$ cat src/rtl/lsu.sv
// RV32I load/store unit: one memory access at a time, 3 cycles minimum (accept, BUSY+ack, DONE), +1 per wait cycle.
// Stalls the core from accept through BUSY; aborts with bus_err after MAX_WAIT unacknowledged BUSY cycles.
module lsu #(
  parameter int MAX_WAIT = 255
) (
  input  logic        clk,
  input  logic        reset,
  input  logic        en,
  input  logic        we,
  input  logic [2:0]  funct3,
  input  logic [31:0] addr,
  input  logic [31:0] wdata,
  output logic        stall,
  output logic [31:0] rdata,
  output logic        rvalid,
  output logic        misalign,
  output logic        bus_err,
  output logic        mem_req,
  output logic        mem_we,
  output logic [31:0] mem_addr,
  output logic [3:0]  mem_be,
  output logic [31:0] mem_wdata,
  input  logic [31:0] mem_rdata,
  input  logic        mem_ack
);

  localparam int CW = (MAX_WAIT > 1) ? $clog2(MAX_WAIT) : 1;
  localparam logic [CW-1:0] WAIT_LAST = CW'(MAX_WAIT - 1);

  typedef enum logic [1:0] {IDLE = 2'd0, BUSY = 2'd1, DONE = 2'd2} state_t;
  typedef enum logic [1:0] {END_STORE, END_LOAD, END_MISALIGN, END_BUS_ERR} end_t;

  state_t         state, next_state;
  end_t           end_q;
  logic [2:0]     f3_q;
  logic [1:0]     lo_q;
  logic [CW-1:0]  wait_cnt;
  logic           fault;
  logic           timeout;
  logic [3:0]     be_d;
  logic [31:0]    wdata_d;
  logic [7:0]     lane_b;
  logic [15:0]    lane_h;
  logic [31:0]    load_val;

  // Lane enables, store replication and fault detection from the request as presented.
  always_comb begin
    fault   = 1'b0;
    be_d    = 4'b0000;
    wdata_d = wdata;
    case (funct3[1:0])
      2'b00: begin
        be_d    = 4'b0001 << addr[1:0];
        wdata_d = {4{wdata[7:0]}};
      end
      2'b01: begin
        be_d    = addr[1] ? 4'b1100 : 4'b0011;
        wdata_d = {2{wdata[15:0]}};
        fault   = addr[0];
      end
      2'b10: begin
        be_d  = 4'b1111;
        fault = |addr[1:0];
      end
      default: fault = 1'b1;
    endcase
    if (we ? funct3[2] : (funct3[2] & funct3[1]))
      fault = 1'b1;
  end

  assign timeout = (wait_cnt == WAIT_LAST);

  always_comb begin
    lane_b = mem_rdata[{lo_q, 3'b000} +: 8];
    lane_h = lo_q[1] ? mem_rdata[31:16] : mem_rdata[15:0];
    case (f3_q)
      3'b000:  load_val = {{24{lane_b[7]}}, lane_b};
      3'b001:  load_val = {{16{lane_h[15]}}, lane_h};
      3'b100:  load_val = {24'd0, lane_b};
      3'b101:  load_val = {16'd0, lane_h};
      default: load_val = mem_rdata;
    endcase
  end

  always_ff @(posedge clk or posedge reset) begin
    if (reset) state <= IDLE;
    else       state <= next_state;
  end

  always_comb begin
    next_state = state;
    case (state)
      IDLE:    if (en) next_state = fault ? DONE : BUSY;
      BUSY:    if (mem_ack || timeout) next_state = DONE;
      DONE:    next_state = IDLE;
      default: next_state = IDLE;
    endcase
  end

  always_ff @(posedge clk or posedge reset) begin
    if (reset) begin
      mem_req   <= 1'b0;
      mem_we    <= 1'b0;
      mem_addr  <= 32'd0;
      mem_be    <= 4'd0;
      mem_wdata <= 32'd0;
      rdata     <= 32'd0;
      f3_q      <= 3'd0;
      lo_q      <= 2'd0;
      wait_cnt  <= '0;
      end_q     <= END_STORE;
    end else begin
      mem_req <= (next_state == BUSY);
      case (state)
        IDLE: if (en) begin
          if (fault) begin
            rdata <= 32'd0;
            end_q <= END_MISALIGN;
          end else begin
            mem_we    <= we;
            mem_addr  <= {addr[31:2], 2'b00};
            mem_be    <= be_d;
            mem_wdata <= wdata_d;
            f3_q      <= funct3;
            lo_q      <= addr[1:0];
            wait_cnt  <= '0;
          end
        end
        BUSY: begin
          // An ack in the timeout cycle still counts as success.
          if (mem_ack) begin
            if (!mem_we) rdata <= load_val;
            end_q <= mem_we ? END_STORE : END_LOAD;
          end else if (timeout) begin
            rdata <= 32'd0;
            end_q <= END_BUS_ERR;
          end else begin
            wait_cnt <= wait_cnt + CW'(1);
          end
        end
        default: ;
      endcase
    end
  end

  always_comb begin
    stall    = ((state == IDLE) && en) || (state == BUSY);
    rvalid   = (state == DONE) && (end_q == END_LOAD);
    misalign = (state == DONE) && (end_q == END_MISALIGN);
    bus_err  = (state == DONE) && (end_q == END_BUS_ERR);
  end

endmodule

$ cat config.mk
export PLATFORM = ihp-sg13g2
export DESIGN_NAME = lsu
export DESIGN_NICKNAME = d
export VERILOG_FILES = /design/src/rtl/lsu.sv
export SDC_FILE = /design/constraint.sdc
export NUM_CORES = 1
export LEC_CHECK = 0
export ABC_AREA = 1
export BUFFER_PORTS_ARGS = -buffer_cell sg13g2_buf_2
export CAP_MARGIN = 25
export CORE_ASPECT_RATIO = 0.6
export CORE_MARGIN = 35
export CORE_UTILIZATION = 56
export DETAILED_ROUTE_END_ITERATION = 8
export MAX_ROUTING_LAYER = Metal4
export PLACE_DENSITY = 0.88
export SETUP_SLACK_MARGIN = 0.1
export SYNTH_ARGS = -nofsm -noshare
export SYNTH_HDL_FRONTEND = slang
export SYNTH_SLANG_ARGS = --single-unit
$ cat constraint.sdc
create_clock -name clk -period 3.6 [get_ports clk]
set_input_delay 0.18 -clock clk [delete_from_list [all_inputs] [get_ports clk]]
set_output_delay 0.18 -clock clk [all_outputs]
set_load 0.01 [all_outputs]
==> out/metrics.cfg, run 1 <==
[floorplanning]
io_pins=210
die_w_um=248
die_h_um=177
well_tap_count=0
dieArea_um2=43900
coreArea_um2=18200
std_cell_rows=27
initial_core_util_pct=58.7

[global_routing]
track_usage_pct=12.7
grt_pass1_vias=5930
grt-ovfl-total=0
grt_start_max_net_pins=17
grt_pass1_wl_um=45100
antenna_found_initial=0

[timing]
fin_hold_ws_ns=0.0163
fmax_ghz=0.557
hold_viol=0
setup-tns-final_ns=0
drv_fanout=1
drv_slew=0
min_period_ns=1.79
finClkSkew_ns=0.00981
layout_setup_ws_ns=1.81
relSlewSlack_pct=86.9
tightest_slew_ns=0.330
rsz0062_at_grt=no
final-setup-viol-count=0
period_share_pct=49.9

[detailed_routing]
drt-total-wl_um=31600
via_per_inst=6.07
avgRoutedWirePerCell_um=32.7
firstDrtPassIters=4
drc_errors=0
postRouteAntennaNets=0
drtIter0Drc=503
num_vias=5867

[clock_network]
cts_buffers=49
cts_setup_buffers=0
h-tree-depth=5
cts_tree=done
cts.path.max_buffers=3
clkSinkCount=116
root_buffer=buf_8
clk_latency_ns=0.36
cts_resized=0
clkTransAtPathRegs_ns=0.02

[synthesis]
synth_cell_types=30
ys_warn_count=1
syn_area_um2=10700
syn-instance-count=649
ys_seq_area_share_pct=53.2
syn_area_per_cell_um2=16.4
synth_seq_cells=116

[final_layout]
syn2layout_area_growth_pct=35.1
diodes=0
layout_commonest_cell=buf_2
final_area_um2=14400
final_cell_mix=buf_2, nand2_1, dfrbpq_1
drive_gt1_share_pct=28.9
fillerInstances=701
final_nets=1060

[placement]
dp_hpwl_um=24800
place_area_um2=12600
place_congestion=0.714
port_buffers=207
dpl_worst_slack_ns=1.76

[worst_setup_path]
critPathKind=flip-flop to flip-flop
cp.arrival_ns=2.04
cp_max_fo=7
required_ns=3.84
cp-start-kind=flip-flop
endpoint_kind=flip-flop

[outcome]
violations=max-fanout violations
status=finished with violations

[job]
maxCapViolCount=0

[power]
finalPower_mw=5.19
leakagePower_nw=367
power_density_nw_per_um2=360
ir_drop_uv=7180

[worst_hold_path]
hold_class=primary input to flip-flop

[registers in the layout, summed over array words and instances (netlist names)]
register / cells
state: 2
rdata: 32
wait_cnt: 8
mem_addr: 30
lo_q: 2
end_q: 2
mem_be: 4
mem_we: 1
mem_wdata: 32
f3_q: 3
[cell usage after synthesis]
master / instances / area share (%)
a21oi_1: 30 / 2.6
nor3_1: 6 / 0.51
nand4_1: 1 / 0.10
nor3_2: 1 / 0.15
nor2b_2: 1 / 0.12
a21o_1: 2 / 0.24
nor4_1: 3 / 0.31
inv_2: 3 / 0.20
nand2_1: 178 / 12
nor2_2: 4 / 0.41
nand3_1: 56 / 4.8
mux2_1: 48 / 8.2
buf_1: 8 / 0.54
nand2b_1: 6 / 0.51
a21oi_2: 7 / 0.95
o21ai_1: 61 / 5.2
inv_4: 2 / 0.20
nand3b_1: 1 / 0.12
a22oi_1: 8 / 0.81
buf_4: 13 / 1.8
buf_2: 12 / 1.0
inv_1: 45 / 2.3
tielo: 1 / 0.068
or2_1: 1 / 0.085
and2_1: 1 / 0.085
nand2_2: 5 / 0.51
nor2b_1: 5 / 0.43
nor2_1: 18 / 1.2
dfrbpq_1: 116 / 53
buf_8: 6 / 1.3
[where the power goes]
| group | total (mW) | switching (mW) | internal, mW |
|---|---|---|---|
| registers | 2.35 | 0.146 | 2.20 |
| logic | 1.00 | 0.561 | 0.439 |
| clock network | 1.84 | 0.520 | 1.32 |
[metal layers]
layer,routed length (um),track usage [%],vias up
Metal5,0,-,-
Metal4,1640,0.598,0
Metal3,13500,14.3,283
Metal2,16400,22.6,2730
Metal1,-,-,2854
[cell families after synthesis]
group           Yosys count  share of synthesized area, %
buf+inv                  89                          7.36
compound gates          108                          9.74
mux                      48                          8.16
simple gates            287                          21.4
other cells               1                        0.0680
flops                   116                          53.2
[metrics by stage]
| step | utilization [%] | std cells |
|---|---|---|
| 5_1_grt | 79.3 | 966 |
| 3_3_place_gp | 69.2 | 888 |
| 3_5_place_dp | 69.2 | 888 |
| 4_1_cts | 78.7 | 959 |
| 6_report | 79.3 | 966 |
| 2_1_floorplan | - | 650 |
[layout make-up]
class	instances	area [um^2]	share of cell area [%]
tie	2	14.5	0.101
sequential	116	5680	39.4
clock buffer	49	1500	10.4
timing repair buffer	294	2660	18.5
multi-input combinational	443	4200	29.1
clock inverter	12	65.3	0.453
inverter	50	288	2.00
[timing repair]
action                                  4_1_cts  5_1_grt
endpoints found under the setup margin        0        0
endpoints found under the hold margin        10        7
hold buffers                                 10        7
[worst paths after layout]
kind                               start       endpoint  slack (ns)  cells after the start
min in group asynchronous          reset   mem_addr[24]        0.25                      3
max reg2reg                  wait_cnt[0]       rdata[0]        1.81                     13
max in group asynchronous          reset      mem_be[3]        2.53                      6
max                          wait_cnt[0]       rdata[0]        1.81                     13
min                              addr[9]    mem_addr[9]        0.02                      2
min reg2reg                mem_wdata[22]  mem_wdata[22]        0.29                      2
[worst max-delay path, cell delays in order, from the launching register on]
cell	delay, ns
dfrbpq_1	0.20
inv_1	0.08
nand2_1	0.07
nor2_1	0.06
nand2_1	0.08
nand2_1	0.06
nand3_1	0.10
nand2_1	0.19
buf_1	0.17
buf_1	0.15
buf_1	0.16
buf_1	0.17
nand3_1	0.12
nand2_1	0.05
Power figures use the tool's default switching activity.
==> run 2, diff against run 1 <==
--- a/config.mk
+++ b/config.mk
@@ -10,10 +10,10 @@
 export CAP_MARGIN = 25
 export CORE_ASPECT_RATIO = 0.6
 export CORE_MARGIN = 35
-export CORE_UTILIZATION = 56
+export CORE_UTILIZATION = 47
 export DETAILED_ROUTE_END_ITERATION = 8
 export MAX_ROUTING_LAYER = Metal4
-export PLACE_DENSITY = 0.88
+export PLACE_DENSITY = 0.78
 export SETUP_SLACK_MARGIN = 0.1
 export SYNTH_ARGS = -nofsm -noshare
 export SYNTH_HDL_FRONTEND = slang
==> constraint.sdc (replaced) <==
create_clock -name clk -period 1.5 [get_ports clk]
set_input_delay 0.075 -clock clk [delete_from_list [all_inputs] [get_ports clk]]
set_output_delay 0.075 -clock clk [all_outputs]
set_load 0.01 [all_outputs]
==> out/metrics.cfg, run 2 (same netlist as run 1, synthesis figures left out) <==
[power]
leakagePower_nw=547  ; +49%
ir_drop_uv=14400  ; +100%
power_density_nw_per_um2=810  ; +130%
finalPower_mw=12.5  ; +140%

[timing]
setup-tns-final_ns=0  ; unchanged
final-setup-viol-count=0  ; unchanged
fin_hold_ws_ns=0.0170  ; +0.000647 ns
rsz0062_at_grt=no
drv_fanout=1  ; unchanged
drv_slew=0  ; unchanged
finClkSkew_ns=0.00768  ; -0.00213 ns
fmax_ghz=0.757  ; +36%
hold_viol=0  ; unchanged
min_period_ns=1.32  ; -0.474 ns
period_share_pct=88.0  ; +38 points
tightest_slew_ns=0.344  ; +0.0139 ns
relSlewSlack_pct=86.3  ; -0.56 points

[outcome]
violations=max-fanout violations
status=finished with violations

[worst_setup_path]
cpMaxStageDelayCell=dfrbpq_1
critical_path.most_common_cell=nand2_1
critPathKind=flip-flop to flip-flop
r2r_cells=11  ; -2
cp.arrival_ns=1.57  ; -0.47 ns
cp-start-kind=flip-flop
endpoint_kind=flip-flop
required_ns=1.74  ; -2.10 ns
cp_top_family=simple AND/OR/NAND/NOR gates
critPathBufInv=3  ; -2
reg2reg_to=rdata[11]
cpPeakStageDelay_ns=0.22  ; +0.02 ns
rrSetupSlack_ns=0.18  ; -1.63 ns
cp_max_fo=8  ; +1
r2r_start=wait_cnt[4]
crit_path_cell_trace=nand2_1 -> nor2_2 -> nand2_1 -> nand2_1 -> nand3_1 -> nand2_1 -> buf_8 -> buf_2 -> buf_1 -> nand2_1 -> nand2_1

[clock_network]
clk_latency_ns=0.36  ; about the same
cts_buffers=49  ; unchanged
cts_tree=done
h-tree-depth=5  ; unchanged
clkSinkCount=116  ; unchanged
clkTransAtPathRegs_ns=0.02  ; about the same
root_buffer=buf_8
cts.path.max_buffers=3  ; unchanged

[placement]
dp_hpwl_um=23100  ; -6.7%
place_congestion=0.740  ; +3.6%
port_buffers=207  ; unchanged

[final_layout]
layout_commonest_cell=buf_2
largestRegisters=mem_wdata: 32 flops, rdata: 32 flops, mem_addr: 30 flops
final_cell_mix=buf_2, nand2_1, dfrbpq_1
final_nets=1126  ; +6.2%
drive_gt1_share_pct=28.7  ; -0.20 points
diodes=0  ; unchanged
fillerInstances=1033  ; +47%
syn2layout_area_growth_pct=44.6

[detailed_routing]
drt-metal2-wl_um=15800  ; -3.8%
avgRoutedWirePerCell_um=29.9  ; -8.6%
drc_errors=0  ; unchanged
dr.max_layer_used=Metal4
drtIter0Drc=371  ; -26%
postRouteAntennaNets=0  ; unchanged
wl_metal3_um=14200  ; +5.2%
drt-total-wl_um=30800  ; -2.4%
wl_metal4_um=808  ; -51%
num_vias=5783  ; -1.4%
firstDrtPassIters=4  ; unchanged
via_per_inst=5.60  ; -7.7%

[floorplanning]
coreArea_um2=22000  ; +21%
initial_core_util_pct=48.4  ; -10 points
std_cell_rows=30  ; +11%
io_pins=210  ; unchanged
die_h_um=187  ; +5.5%
dieArea_um2=49400  ; +12%
die_w_um=265  ; +6.6%
well_tap_count=0  ; unchanged

[worst_hold_path]
hold_depth=3  ; +1
min_from=addr[1]
hold_path_end=lo_q[1]
hold_class=primary input to flip-flop

[global_routing]
grt-ovfl-total=0  ; unchanged
grt_pass1_vias=6090  ; +2.7%
antenna_found_initial=0  ; unchanged
track_usage_pct=11.2  ; -1.4 points
grt_start_max_net_pins=17  ; unchanged
grt_pass1_wl_um=44900  ; -0.42%

[job]
maxCapViolCount=0  ; unchanged

## run 2: through the flow
stage	utilization [%]	std cells	worst slack [ns]	cell area, um^2
3_3_place_gp	57.5	897	0.171	12700
2_1_floorplan	-	650	0.200	10700
5_1_grt	70.0	1032	0.102	15400
6_report	70.0	1032	0.179	15400
4_1_cts	69.9	1029	0.165	15400
3_5_place_dp	57.5	897	0.176	12700
## run 2: report_power, final
part,internal [mW],total [mW],switching (mW)
Sequential,5.28,5.60,0.321
Combinational,1.16,2.45,1.29
Clock,3.18,4.45,1.28
## run 2: area by class of cell
class / instances / area, um^2 / area share [%]
flip-flops and latches: 116 / 5680 / 36.8
multi-input cells: 443 / 4200 / 27.2
repair buffers: 360 / 3680 / 23.8
clock buffers: 49 / 1500 / 9.74
inverters: 50 / 290 / 1.88
clock inverters: 12 / 65.3 / 0.423
tie cells: 2 / 14.5 / 0.0940
## run 2: metal layers
layer / vias to the layer above / global-route usage, %
Metal5: - / -
Metal2: 2677 / 19.5
Metal4: 0 / 0
Metal1: 2983 / -
Metal3: 123 / 13.6
## run 2: what timing repair did
item / in CTS / in global routing
endpoints found under the setup margin: 0 / 19
setup buffers: 0 / 3
resized for setup: 0 / 6
hold buffers: 71 / 0
hold endpoints to repair: 68 / 0
## run 2: worst max-delay path by stage
stage | start | to | slack, ns | cells after the start
after floorplan | reset | end_q[0] | 0.20 | 1
after global placement | addr[1] | mem_wdata[5] | 0.17 | 8
after detailed placement | addr[1] | mem_wdata[15] | 0.18 | 8
after CTS | funct3[0] | mem_wdata[29] | 0.17 | 10
after global routing | wait_cnt[4] | rdata[13] | 0.10 | 11
final | wait_cnt[4] | rdata[11] | 0.18 | 11
## run 2: worst min-delay path, cell delays in order
cell	delay, ns
buf_2	0.07
inv_1	0.10
o21ai_1	0.09
==> run 3, diff against run 2 <==
--- a/config.mk
+++ b/config.mk
@@ -13,7 +13,7 @@
 export CORE_UTILIZATION = 47
 export DETAILED_ROUTE_END_ITERATION = 8
 export MAX_ROUTING_LAYER = Metal4
-export PLACE_DENSITY = 0.78
+export PLACE_DENSITY = 0.87
 export SETUP_SLACK_MARGIN = 0.1
 export SYNTH_ARGS = -nofsm -noshare
 export SYNTH_HDL_FRONTEND = slang
==> out/metrics.cfg, run 3 (same netlist as run 1, synthesis figures left out) <==
[timing]
min_period_ns=1.39  ; +0.0663 ns
hold_viol=0  ; unchanged
layout_setup_ws_ns=0.113  ; -0.0663 ns
setup-tns-final_ns=0  ; unchanged
tightest_slew_ns=0.403  ; +0.0591 ns
final-setup-viol-count=0  ; unchanged
drv_slew=0  ; unchanged
rsz0062_at_grt=yes
period_share_pct=92.5  ; +4.4 points
fmax_ghz=0.721  ; -4.8%
drv_fanout=1  ; unchanged
finClkSkew_ns=0.0114  ; +0.00376 ns
relSlewSlack_pct=83.9  ; -2.4 points

[global_routing]
antenna_found_initial=0  ; unchanged
grt_pass1_vias=6258  ; +2.8%
grt_pass1_wl_um=50300  ; +12%
track_usage_pct=12.8  ; +1.5 points
grt_start_max_net_pins=17  ; unchanged
grt-ovfl-total=0  ; unchanged

[power]
pwr-share-clk_pct=35.3  ; -0.3 points
power_switching_share_pct=24.3  ; +1.2 points
power_switching_mw=3.09  ; +7.1%
finalPower_mw=12.7  ; +1.7%
leakagePower_nw=563  ; +3.0%
pwr-share-comb_pct=20.2  ; +0.6 points
seq_power_share_pct=44.5  ; -0.3 points
ir_drop_uv=13600  ; -5.7%
p_int_mw=9.63  ; +0.12%
power_density_nw_per_um2=819  ; +1.1%

[outcome]
violations=max-fanout violations
status=finished with violations

[final_layout]
final_nets=1132  ; +0.53%
largestRegisters=mem_wdata: 32 flops, rdata: 32 flops, mem_addr: 30 flops
drive_gt1_share_pct=29.5  ; +0.80 points
diodes=0  ; unchanged
final_util_pct=70.5  ; +0.46 points
layout_commonest_cell=buf_2
multi_input_area_um2=4210  ; +0.17%
fillerInstances=935  ; -9.5%
regArea_um2=5680  ; unchanged
final_cell_mix=buf_2, nand2_1, dfrbpq_1
syn2layout_area_growth_pct=45.6

[worst_setup_path]
crit_path_cell_trace=dlygate4sd3_1 -> buf_2 -> inv_1 -> nor2_2 -> buf_1 -> nand2_1 -> nand2_1 -> a21oi_1 -> dlygate4sd3_1 -> o21ai_1
critPathBufInv=5  ; +2
r2r_cells=9  ; -2
cp_max_fo=6  ; -2
cp.arrival_ns=1.61  ; +0.04 ns
rrSetupSlack_ns=0.20  ; +0.02 ns
required_ns=1.72  ; -0.02 ns
cpPeakStageDelay_ns=0.39  ; +0.17 ns
cp_top_family=buffers and inverters
endpoint_kind=flip-flop
cp-start-kind=primary input
reg2reg_to=rdata[11]
r2r_start=state[0]
critPathKind=primary input to flip-flop
cpMaxStageDelayCell=dlygate4sd3_1

[clock_network]
root_buffer=buf_8
cts_buffers=49  ; unchanged
cts.path.max_buffers=3  ; unchanged
cts_tree=done
clk_latency_ns=0.37  ; about the same
clkSinkCount=116  ; unchanged
h-tree-depth=5  ; unchanged
clkTransAtPathRegs_ns=0.02  ; about the same

[placement]
dpl_worst_slack_ns=0.129  ; -0.0466 ns
port_buffers=207  ; unchanged
dp_hpwl_um=24600  ; +6.2%
place_congestion=0.739  ; -0.22%

[worst_hold_path]
hold_path_end=rdata[0]
min_from=mem_rdata[0]
hold_depth=5  ; +2
hold_class=primary input to flip-flop

[detailed_routing]
drtIter0Drc=472  ; +27%
postRouteAntennaNets=0  ; unchanged
firstDrtPassIters=5  ; +1
num_vias=6373  ; +10%
drt-total-wl_um=35500  ; +15%
avgRoutedWirePerCell_um=34.2  ; +14%
drc_errors=0  ; unchanged
via_per_inst=6.14  ; +9.6%

[floorplanning]
die_w_um=265  ; unchanged
well_tap_count=0  ; unchanged
io_pins=210  ; unchanged
dieArea_um2=49400  ; unchanged
coreArea_um2=22000  ; unchanged
initial_core_util_pct=48.4  ; unchanged
die_h_um=187  ; unchanged
std_cell_rows=30  ; unchanged

[job]
maxCapViolCount=0  ; unchanged

## run 3: metal layers
layer | routed length (um) | GRT usage, % | up-vias
Metal2 | 18200 | 23.3 | 3061
Metal3 | 15400 | 14.2 | 313
Metal4 | 1860 | 0.345 | 0
Metal1 | - | - | 2999
Metal5 | 0 | - | -
## run 3: worst max-delay path by stage
stage / start / end / slack [ns] / depth (start not counted)
2_1_floorplan: reset / end_q[0] / 0.20 / 1
3_3_place_gp: wait_cnt[4] / rdata[4] / 0.21 / 10
3_5_place_dp: wait_cnt[4] / rdata[4] / 0.13 / 10
4_1_cts: funct3[0] / mem_wdata[29] / 0.11 / 10
5_1_grt: funct3[0] / mem_wdata[29] / 0.06 / 10
6_report: funct3[0] / mem_wdata[29] / 0.11 / 10
## run 3: repair_timing
action                                  4_1_cts  5_1_grt
endpoints found under the setup margin        0       49
gates resized for setup                       0       15
setup buffers                                 0        4
hold buffers                                 75        1
hold endpoints to repair                     72        1
## run 3: metrics by stage
step                instance area, um^2  std cells  hold WS (ns)
floorplan                         10700        650         0.200
global placement                  12700        897         0.267
detailed placement                12700        897         0.268
CTS                               15500       1033       0.00362
global route                      15500       1038        0.0139
finish                            15500       1038        0.0227
## run 3: final cells by class
type,count,share of cell area (%)
flip-flops and latches,116,36.6
multi-input cells,443,27.1
repair buffers,366,24.3
clock buffers,49,9.68
inverters,50,1.89
clock inverters,12,0.420
tie cells,2,0.0934
## run 3: power by group through the flow
stage / clock network (mW) / registers [mW] / logic (mW)
after floorplan: 0 / 5.70 / 1.19
after global placement: 0 / 5.61 / 2.30
after detailed placement: 0 / 5.62 / 2.36
after CTS: 4.46 / 5.62 / 2.50
after global routing: 4.66 / 5.72 / 2.82
final: 4.49 / 5.66 / 2.57
## run 3: tightest hold or removal path, cell delays in order
cell and delay (ns):
buf_2 0.06, nand2_1 0.04, nand3_1 0.08, nand3_1 0.06
nand2_1 0.04
